### src/rtl/load_store_unit.sv
// load_store_unit: turns byte/half/word load and store requests into
// word-aligned accesses on a combinational-read, edge-write data memory.
// Sub-word stores are done as read-modify-write. Loads are lane-extracted
// and sign/zero extended. Misaligned or illegal sizes fault without
// touching memory.
module load_store_unit (
  input  logic        clk,
  input  logic        reset,
  input  logic        req,
  input  logic        we,
  input  logic [1:0]  size,
  input  logic        sign_ext,
  input  logic [31:0] addr,
  input  logic [31:0] wdata,
  output logic        busy,
  output logic        done,
  output logic        misalign,
  output logic [31:0] rdata,
  output logic        dm_cs,
  output logic        dm_r,
  output logic        dm_w,
  output logic [31:0] dm_addr,
  output logic [31:0] dm_wdata,
  input  logic [31:0] dm_rdata
);

  typedef enum logic [1:0] {IDLE, RD, WR, DONE} state_t;

  state_t      state, state_nx;
  logic        we_q, sext_q, fault_q;
  logic [1:0]  size_q;
  logic [31:0] addr_q, wdata_q, word_q;
  logic        bad;
  logic [7:0]  byte_sel;
  logic [15:0] half_sel;
  logic [31:0] load_val, merged;

  // Fault decode on the live request: illegal size or misaligned half/word.
  always_comb begin
    bad = (size == 2'b11) ||
          (size == 2'b01 && addr[0]) ||
          (size == 2'b10 && addr[1:0] != 2'b00);
  end

  // Next-state and status/strobe outputs. Strobes are gated by reset so an
  // aborted WR never writes at the reset edge.
  always_comb begin
    state_nx = state;
    case (state)
      IDLE: if (req) begin
        if (bad)                       state_nx = DONE;
        else if (!we || size != 2'b10) state_nx = RD;
        else                           state_nx = WR;
      end
      RD:      state_nx = we_q ? WR : DONE;
      WR:      state_nx = DONE;
      default: state_nx = IDLE;
    endcase
    busy     = (state == RD) || (state == WR);
    done     = (state == DONE);
    misalign = (state == DONE) && fault_q;
    dm_cs    = reset && ((state == RD) || (state == WR));
    dm_r     = reset && (state == RD);
    dm_w     = reset && (state == WR);
    dm_addr  = {addr_q[31:2], 2'b00};
  end

  // Load lane extraction straight from the memory read data during RD.
  always_comb begin
    byte_sel = dm_rdata[{addr_q[1:0], 3'b000} +: 8];
    half_sel = dm_rdata[{addr_q[1], 4'b0000} +: 16];
    case (size_q)
      2'b00:   load_val = {{24{sext_q & byte_sel[7]}}, byte_sel};
      2'b01:   load_val = {{16{sext_q & half_sel[15]}}, half_sel};
      default: load_val = dm_rdata;
    endcase
  end

  // Store merge: replace the addressed lane(s) of the word read in RD.
  always_comb begin
    merged = word_q;
    case (size_q)
      2'b00:   merged[{addr_q[1:0], 3'b000} +: 8]  = wdata_q[7:0];
      2'b01:   merged[{addr_q[1], 4'b0000} +: 16] = wdata_q[15:0];
      default: merged = wdata_q;
    endcase
    dm_wdata = merged;
  end

  // State register, request latch, read-word capture and load result.
  always_ff @(posedge clk) begin
    if (!reset) begin
      state   <= IDLE;
      we_q    <= 1'b0;
      sext_q  <= 1'b0;
      fault_q <= 1'b0;
      size_q  <= 2'b00;
      addr_q  <= '0;
      wdata_q <= '0;
      word_q  <= '0;
      rdata   <= '0;
    end else begin
      state <= state_nx;
      if (state == IDLE && req) begin
        we_q    <= we;
        sext_q  <= sign_ext;
        size_q  <= size;
        addr_q  <= addr;
        wdata_q <= wdata;
        fault_q <= bad;
      end
      if (state == RD) begin
        word_q <= dm_rdata;
        if (!we_q) rdata <= load_val;
      end
    end
  end

endmodule

### config.mk
export PLATFORM = asap7
export DESIGN_NAME = load_store_unit
export DESIGN_NICKNAME = d
export VERILOG_FILES = /design/src/rtl/load_store_unit.sv
export SDC_FILE = /design/constraint.sdc
export NUM_CORES = 1
export LEC_CHECK = 0
export BUFFER_PORTS_ARGS = -buffer_cell BUFx4_ASAP7_75t_R
export CORE_ASPECT_RATIO = 0.8
export CORE_MARGIN = 1
export CORE_UTILIZATION = 40
export CORNER = TC
export DETAILED_ROUTE_END_ITERATION = 7
export SYNTH_ARGS = -nofsm -noshare
export SYNTH_HDL_FRONTEND = slang
export SYNTH_SLANG_ARGS = --single-unit
### constraint.sdc
# times in ps, capacitances in fF
create_clock -name clk -period 520 [get_ports clk]
set_input_delay 26 -clock clk [delete_from_list [all_inputs] [get_ports clk]]
set_output_delay 26 -clock clk [all_outputs]
set_load 5 [all_outputs]
==> out/metrics.cfg, run 1 <==
[yosys]
netlist_area_um2=107
ys_warn_count=1
async_flop_share_pct=0
synth_ff_type=DFFHQNx1
synth_common_cells=DFFHQNx1 (135), OA211x2 (106), INVx1 (99), NAND2x1 (97), BUFx2 (72)
synth.most_common_cell=DFFHQNx1
synth-seq-area-share_pct=36.9
yosysTopAreaCellShare_pct=36.9
synth.largest_area_cell=DFFHQNx1
synth_area_per_cell_um2=0.129
synthCells=826
ys_seq_elements=135
ys_types=36
yosys-top-cells-area=DFFHQNx1 (37%), OA211x2 (12%), NAND2x1 (7.9%)

[final_layout]
final_cells=1263
syn2layout_area_growth_pct=32.2
drive_gt1_share_pct=59.7
diodes=0
nNetsFinal=1247

[sta]
slew-limit-headroom_pct=19.7
slew_violations=0
holdWs_ps=7.11
hold_viol=0
max_slew.worst_pin.slew_ps=257
setup_viol=0
period_share_pct=82.9
rsz0062_at_grt=no
fin_skew_ps=5.30
post-route-min-period_ps=431
max_freq_ghz=2.32
finalSetupTns_ps=0

[routing]
wl_per_cell_um=2.24
detail-route-antenna-nets=0
dr.pass1.iters=6
wirelength_mm=2.82
drc=0
drt-initial-drc-count=271
vias=8753
viasPerCell=6.93

[die]
start_util_pct=41.0
core-area_um2=260
die_h_um=16.6
die_area_um2=337
placementRows=53
boundaryPins=205
die_w_um=20.3

[setup_path]
required_ps=494
rr_worst_depth=5
crit_top_cell=OA21x2
slowest_delay_ps=86
arrival_ps=405
worstPathCellList=INVx2 > OA21x2 > OA21x2 > AO21x2 > BUFx4
start_kind=flip-flop
crit_fanout=35
crit_type=flip-flop to output pin
cp_slowest_cell=OA21x2
critPathCaptureType=output pin

[grt]
grt.overflow.total=0
grt_usage_pct=9.95
grt_pass1_wl_mm=4.25
grt_pass1_vias=8013
grt_max_degree=139

[pwr]
switchingPower_mw=0.365
power_mw=1.16
p_comb_share_pct=34.9
internal_power_mw=0.790
vdd_drop_max_mv=2.53
p_sw_share_pct=31.6
p_per_area_mw_per_mm2=8190
p_clk_share_pct=30.3
leakage_nw=134
pwr-share-seq_pct=34.7

[clock_network]
clk_pin_slew_worst_paths_ps=16
post_cts_resized=0
cts_tree=built
postCtsSetupBuffers=0
numCtsBuffers=17
clockBufferDepth=2
cts_hold_buf=181
cts-root-buf=BUFx4
worstSkewPairLatency_ps=84
htree_levels=4
clock_sinks=135

[flow_run]
drv_cap=0

[place]
dp_hpwl_mm=1.91
dpl.cell_count=1029
portBuffers=202
place_congestion=0.590

[min_path]
hold_class=input port to flip-flop
hold-path-cell-count=4

[status]
status=completed

[worst max-delay path, delay by kind of cell, from the launching register on]
| kind | cells | cell delay [ps] |
|---|---|---|
| buf+inv | 2 | 90 |
| flops | 1 | 57 |
| compound gates | 3 | 162 |
[metal layers]
metal | wire length [um] | GRT usage, % | share of wire, %
M2 | 1200 | 24.9 | 43
M3 | 1240 | 17.5 | 44
M4 | 250 | 3.15 | 8.9
M5 | 132 | 3.47 | 4.7
M6 | 0 | 0 | 0
M7 | 0 | 0 | 0
[power by group through the flow]
stage	sequential, mW	clock [mW]	combinational [mW]
4_1_cts	0.401	0.353	0.402
2_1_floorplan	0.395	0	0.317
6_report	0.401	0.351	0.404
5_1_grt	0.403	0.363	0.420
3_3_place_gp	0.411	0	0.377
3_5_place_dp	0.411	0	0.377
[cells in the final DEF (no fill, tap or decap), types with 2 or more instances in the layout]
cell type	count
OA21x2	68
BUFx24	4
AOI21x1	16
OAI22x1	23
AO21x1	63
INVx3	6
AO21x2	8
AO221x1	3
AND2x4	3
TIELOx1	2
BUFx10	18
DFFHQNx1	135
AND2x2	20
OA31x2	14
BUFx4	203
BUFx3	4
NAND2x2	3
BUFx2	204
OA211x2	106
OR3x1	5
INVx2	5
NAND2x1	97
OA222x2	8
AND3x1	20
AO222x2	7
INVx1	99
[area by class of cell]
class / count / area, um2
clock buffer: 25 / 5.31
inverter: 105 / 4.69
multi-input combinational: 474 / 51.8
tap: 106 / 3.09
timing repair buffer: 409 / 36.2
fill: 1405 / 119
sequential: 135 / 39.4
tie: 2 / 0.0875
clock inverter: 7 / 0.583
[flip-flops by register name (all words and copies together), names as in the netlist]
| name | flops |
|---|---|
| sext_q | 1 |
| wdata_q | 32 |
| we_q | 1 |
| fault_q | 1 |
| word_q | 32 |
| size_q | 2 |
| addr_q | 32 |
| rdata | 32 |
| state | 2 |
[logic make-up after synthesis]
kind of cell	after synthesis	share of synthesized area (%)
AOI/OAI and AO/OA	319	35.2
buffers and inverters	216	14.5
and+or+nand+nor	154	13.2
DFF	135	36.9
xor gates and xnor gates	1	0.150
other	1	0.0410
[per-stage QoR]
step           instance area (um2)  worst slack, ps  utilization [%]
2_1_floorplan                  107              270                -
4_1_cts                        139             93.3             53.5
3_3_place_gp                   120              174             46.2
6_report                       141             89.1             54.2
3_5_place_dp                   120              172             46.2
5_1_grt                        141             72.6             54.2
[worst paths after layout]
path | startpoint | end | slack [ps]
setup reg to reg | state[1] | addr_q[21] | 173
hold / removal | dm_rdata[2] | rdata[2] | 7
setup / recovery | addr_q[1] | dm_wdata[15] | 89
hold reg to reg | fault_q | fault_q | 67
(Power assumes the default switching activity.)
==> run 2, diff against run 1 <==
==> constraint.sdc (replaced) <==
# times in ps, capacitances in fF
create_clock -name clk -period 405 [get_ports clk]
set_input_delay 20.25 -clock clk [delete_from_list [all_inputs] [get_ports clk]]
set_output_delay 20.25 -clock clk [all_outputs]
set_load 5 [all_outputs]
==> run 2 against run 1 <==
Critical path depth unchanged; via count up 1.2%; critical path type unchanged; core utilization up 0.45 points; sequential power rose by 28%; clock power grew 24%; clock skew fell by 0.47 ps; cell count increased by 1.0%.
==> out/metrics.cfg, run 2 (synthesis gave the netlist of run 1 again) <==
[final_layout]
syn2layout_area_growth_pct=33.3
layout_commonest_cell=BUFx2
register_area_um2=39.4
nNetsFinal=1260
fillCellCount=1371
diodes=0
final_cell_mix=BUFx2 (205), BUFx4 (203), DFFHQNx1 (134), OA211x2 (106), INVx1 (99)
multi_input_area_um2=51.9
finalCoreUtilization_pct=54.7
drive_gt1_share_pct=60.4

[setup_path]
arrival_ps=365
worstPathCellList=BUFx3 > OR3x1 > OAI22x1 > AO21x2 > BUFx4
cp.depth=5
r2r_slack_ps=92
critPathLaunch=addr_q[0]
crit_path_end=dm_wdata[14]
cp_slowest_cell=DFFHQNx1
cp_top_family=flip-flops
rr_worst_depth=5
critPathCaptureType=output pin
slowest_delay_ps=82
worst-path-buf-inv=2
r2r-start=state[0]
start_kind=flip-flop
crit_fanout=21
rr_endpoint=word_q[5]
crit_type=flip-flop to output pin
required_ps=385

[min_path]
hold_class=input port to flip-flop

[sta]
hold_viol=0
max_slew.worst_pin.slew_ps=154
slew_violations=0
post-route-min-period_ps=385
fin_skew_ps=4.84
setup_viol=0
finalSetupTns_ps=0
slew-limit-headroom_pct=51.8
period_share_pct=95.1
max_freq_ghz=2.60
rsz0062_at_grt=no

[routing]
wirelength_mm=2.91
detail-route-antenna-nets=0
viasPerCell=6.94
wl_m2_mm=1.14
dr.pass1.iters=4
wl_per_cell_um=2.28
wl_m4_um=307
vias=8860
drt-initial-drc-count=256
wl_m3_mm=1.31
drc=0

[die]
die_w_um=20.3
die_h_um=16.6
placementRows=53
boundaryPins=205
start_util_pct=41.0
die_area_um2=337
core-area_um2=260

[clock_network]
clock_sinks=135
numCtsBuffers=17
clockBufferDepth=2
worstSkewPairLatency_ps=84
htree_levels=4
cts_tree=built
cts-root-buf=BUFx4
clk_pin_slew_worst_paths_ps=16

[grt]
grt_pass1_wl_mm=4.35
grt_max_degree=81
grt_usage_pct=10.3
grt.overflow.total=0
grt_pass1_vias=8170

[pwr]
vdd_drop_max_mv=3.57
leakage_nw=136
p_per_area_mw_per_mm2=10400

[place]
dp_hpwl_mm=2.01
place_congestion=0.576
portBuffers=202

[status]
status=completed

[flow_run]
drv_cap=0

==> run 2: changes by cell type in the layout (fill, tap and decap cells not counted), moves of 2 or more <==
cell     previous run  this run
BUFx24              4         2
BUFx3               4        10
BUFx6f              1         6
INVx5               1         6
NAND2x1            97        95
NAND2x2             3         5
==> run 2: repair_timing <==
action	CTS	global route
hold endpoints to repair	135	3
cloned	0	0
gates resized for setup	1	3
pin swaps	0	1
setup endpoints to repair	5	20
hold buffers	201	3
setup buffers	0	2
==> run 2: tightest hold or removal path: cells and delay by family <==
family | cells | cell delay (ps)
compound gates | 2 | 42
buf+inv | 2 | 41
==> run 2: metrics by stage <==
step | total power [mW] | setup slack (ps) | std cells | hold slack, ps | area, um2
floorplan | 0.915 | 160 | 827 | 39.7 | 107
global placement | 1.01 | 94.0 | 1038 | 63.4 | 121
detailed placement | 1.01 | 91.8 | 1038 | 63.6 | 121
CTS | 1.48 | 1.83 | 1271 | 0.0204 | 142
global route | 1.52 | 5.21 | 1276 | 0.563 | 142
finish | 1.47 | 19.7 | 1276 | 4.90 | 142
==> run 2: routing by layer <==
metal  GRT usage, %  part of all wire, %  vias to the layer above
M1                -                    -                     3478
M2             24.1                   39                     4650
M3             19.0                   45                      588
M4             3.81                   11                      144
M5             3.61                  4.9                        0
M6                0                    0                        0
M7                0                    0                        -
==> run 2: power breakdown <==
group / leakage (nW) / total (mW) / switching, mW / internal, mW
combinational: 96.8 / 0.527 / 0.261 / 0.266
clock: 8.28 / 0.434 / 0.176 / 0.258
sequential: 30.4 / 0.513 / 0.0430 / 0.469
total: 136 / 1.47 / 0.480 / 0.993
==> run 2: worst min-delay path by stage <==
stage,endpoint,cells past startpoint,from,slack [ps]
after floorplan,state[0],1,req,40
after global placement,addr_q[21],2,addr[21],63
after detailed placement,wdata_q[8],2,wdata[8],64
after CTS,rdata[4],4,dm_rdata[4],0.02
after global routing,rdata[18],4,dm_rdata[18],0.6
final,rdata[16],4,dm_rdata[16],5
==> run 2: final cells by class <==
type / count / share of cell area (%)
Tie cell: 2 / 0.0615
Clock buffer: 22 / 3.32
Clock inverter: 10 / 0.809
Sequential cell: 135 / 27.7
Timing Repair Buffer: 422 / 26.2
Inverter: 105 / 3.31
Tap cell: 106 / 2.17
Multi-Input combinational cell: 474 / 36.5
==> run 3, diff against run 2 <==
--- a/config.mk
+++ b/config.mk
@@ -8,9 +8,11 @@
 export BUFFER_PORTS_ARGS = -buffer_cell BUFx4_ASAP7_75t_R
 export CORE_ASPECT_RATIO = 0.8
 export CORE_MARGIN = 1
-export CORE_UTILIZATION = 40
+export CORE_UTILIZATION = 46
 export CORNER = TC
+export CTS_BUF_LIST = BUFx8_ASAP7_75t_R
 export DETAILED_ROUTE_END_ITERATION = 7
+export PLACE_DENSITY = 0.71
 export SYNTH_ARGS = -nofsm -noshare
 export SYNTH_HDL_FRONTEND = slang
 export SYNTH_SLANG_ARGS = --single-unit
==> run 3 against run 2 <==
Clock power down 22%; routed wire length fell by 6.4%; sequential share of layout area is 1.9 points higher; clock-buffer cell count fell by 4; final area down 6.4%; largest power group is now registers; core utilization is 3.5 points higher; power down 8.0%; die area down 12%; register-to-register slack improved by 2 ps; critical path depth unchanged; global-route usage up 0.72 points.
==> out/metrics.cfg, run 3 (synthesis gave the netlist of run 1 again) <==
[status]
status=completed

[setup_path]
crit_type=flip-flop to output pin
arrival_ps=362
required_ps=385
start_kind=flip-flop
critPathCaptureType=output pin
crit_fanout=11

[die]
start_util_pct=46.6
boundaryPins=205
die_h_um=15.6
core-area_um2=229
die_area_um2=297
placementRows=50
die_w_um=19.0

[pwr]
vdd_drop_max_mv=3.34
p_per_area_mw_per_mm2=10200
leakage_nw=125

[sta]
finalSetupTns_ps=0
post-route-min-period_ps=383
slew-limit-headroom_pct=34.5
fin_skew_ps=3.79
slew_violations=0
rsz0062_at_grt=no
max_slew.worst_pin.slew_ps=210
max_freq_ghz=2.61
hold_viol=0
setup_viol=0
period_share_pct=94.5

[clock_network]
cts_tree=built
numCtsBuffers=17
clockBufferDepth=2
cts-root-buf=BUFx8
clock_sinks=135
htree_levels=4
postCtsSetupBuffers=0
worstSkewPairLatency_ps=63
post_cts_resized=0
clk_pin_slew_worst_paths_ps=17

[routing]
drc=0
wl_per_cell_um=2.33
detail-route-antenna-nets=0
drt-initial-drc-count=290
viasPerCell=7.34
vias=8556
dr.pass1.iters=5
wirelength_mm=2.72

[final_layout]
layout_commonest_cell=BUFx4
final_cell_mix=BUFx4 (202), DFFHQNx1 (135), OA211x2 (106), INVx1 (100), BUFx2 (100)
stdcell_area_um2=133
syn2layout_area_growth_pct=24.8
nNetsFinal=1155
diodes=0
drive_gt1_share_pct=56.2

[grt]
grt.overflow.total=0
grt_pass1_vias=7715
grt_max_degree=100
grt_pass1_wl_mm=4.12
grt_usage_pct=11.0

[place]
place_area_um2=121
dp_hpwl_mm=1.97
portBuffers=202
place_congestion=0.602

[min_path]
hold_class=input port to flip-flop

[flow_run]
drv_cap=0

## run 3: cell types whose count changed in the layout (fill, tap and decap cells not counted), moves of 2 or more
cell     delta
INVx4       +5
BUFx8      +18
INVx3       -4
INVx5       -5
BUFx2     -105
INVx2       +4
NAND2x1     +2
NAND2x2     -2
INVx6       +2
BUFx10     -18
BUFx24      -2
## run 3: worst paths after layout
kind	start	endpoint	slack, ps	cells past startpoint
setup reg to reg	state[0]	addr_q[31]	94	5
hold / removal	dm_rdata[23]	word_q[23]	5	2
hold reg to reg	fault_q	fault_q	70	2
setup / recovery	size_q[1]	dm_wdata[14]	22	5
## run 3: power breakdown
group	switching [mW]	leakage (nW)	internal (mW)
clock network	0.170	5.71	0.167
logic	0.255	89.4	0.253
registers	0.0426	30.4	0.469
total	0.468	125	0.888
## run 3: metal layers
layer | vias up | track usage, % | wire, um
M4 | 156 | 3.18 | 310
M6 | 0 | 0 | 0
M3 | 653 | 19.8 | 1200
M5 | 0 | 3.82 | 137
M7 | - | 0 | 0
M1 | 3268 | - | -
M2 | 4479 | 27.2 | 1070
## run 3: layout make-up
class	instances	area, um2
clock buffer	18	3.15
inverter	105	4.69
timing repair buffer	317	29.5
tap	100	2.92
clock inverter	14	1.63
multi-input combinational	474	51.8
tie	2	0.0875
fill	1180	95.7
sequential	135	39.4
## run 3: critical path: stages (launching register included)
cell	delay, ps
DFFHQNx1	88
NAND2x1	62
OR3x1	63
OAI22x1	22
AO21x2	30
BUFx4	31
## run 3: through the flow
step / util [%] / setup slack (ps) / hold slack, ps / total power, mW / std cells
finish: 58.2 / 22.3 / 5.15 / 1.36 / 1165
global route: 58.2 / 9.71 / 2.43 / 1.39 / 1165
CTS: 58.1 / 23.3 / 0.275 / 1.36 / 1162
detailed placement: 52.9 / 93.5 / 63.6 / 1.01 / 1033
global placement: 52.9 / 98.6 / 63.5 / 1.01 / 1033
floorplan: - / 160 / 39.7 / 0.915 / 827
## run 3: what timing repair did
action | in CTS | in global routing
hold buffers | 97 | 3
setup endpoints to repair | 0 | 0
hold endpoints to repair | 97 | 3
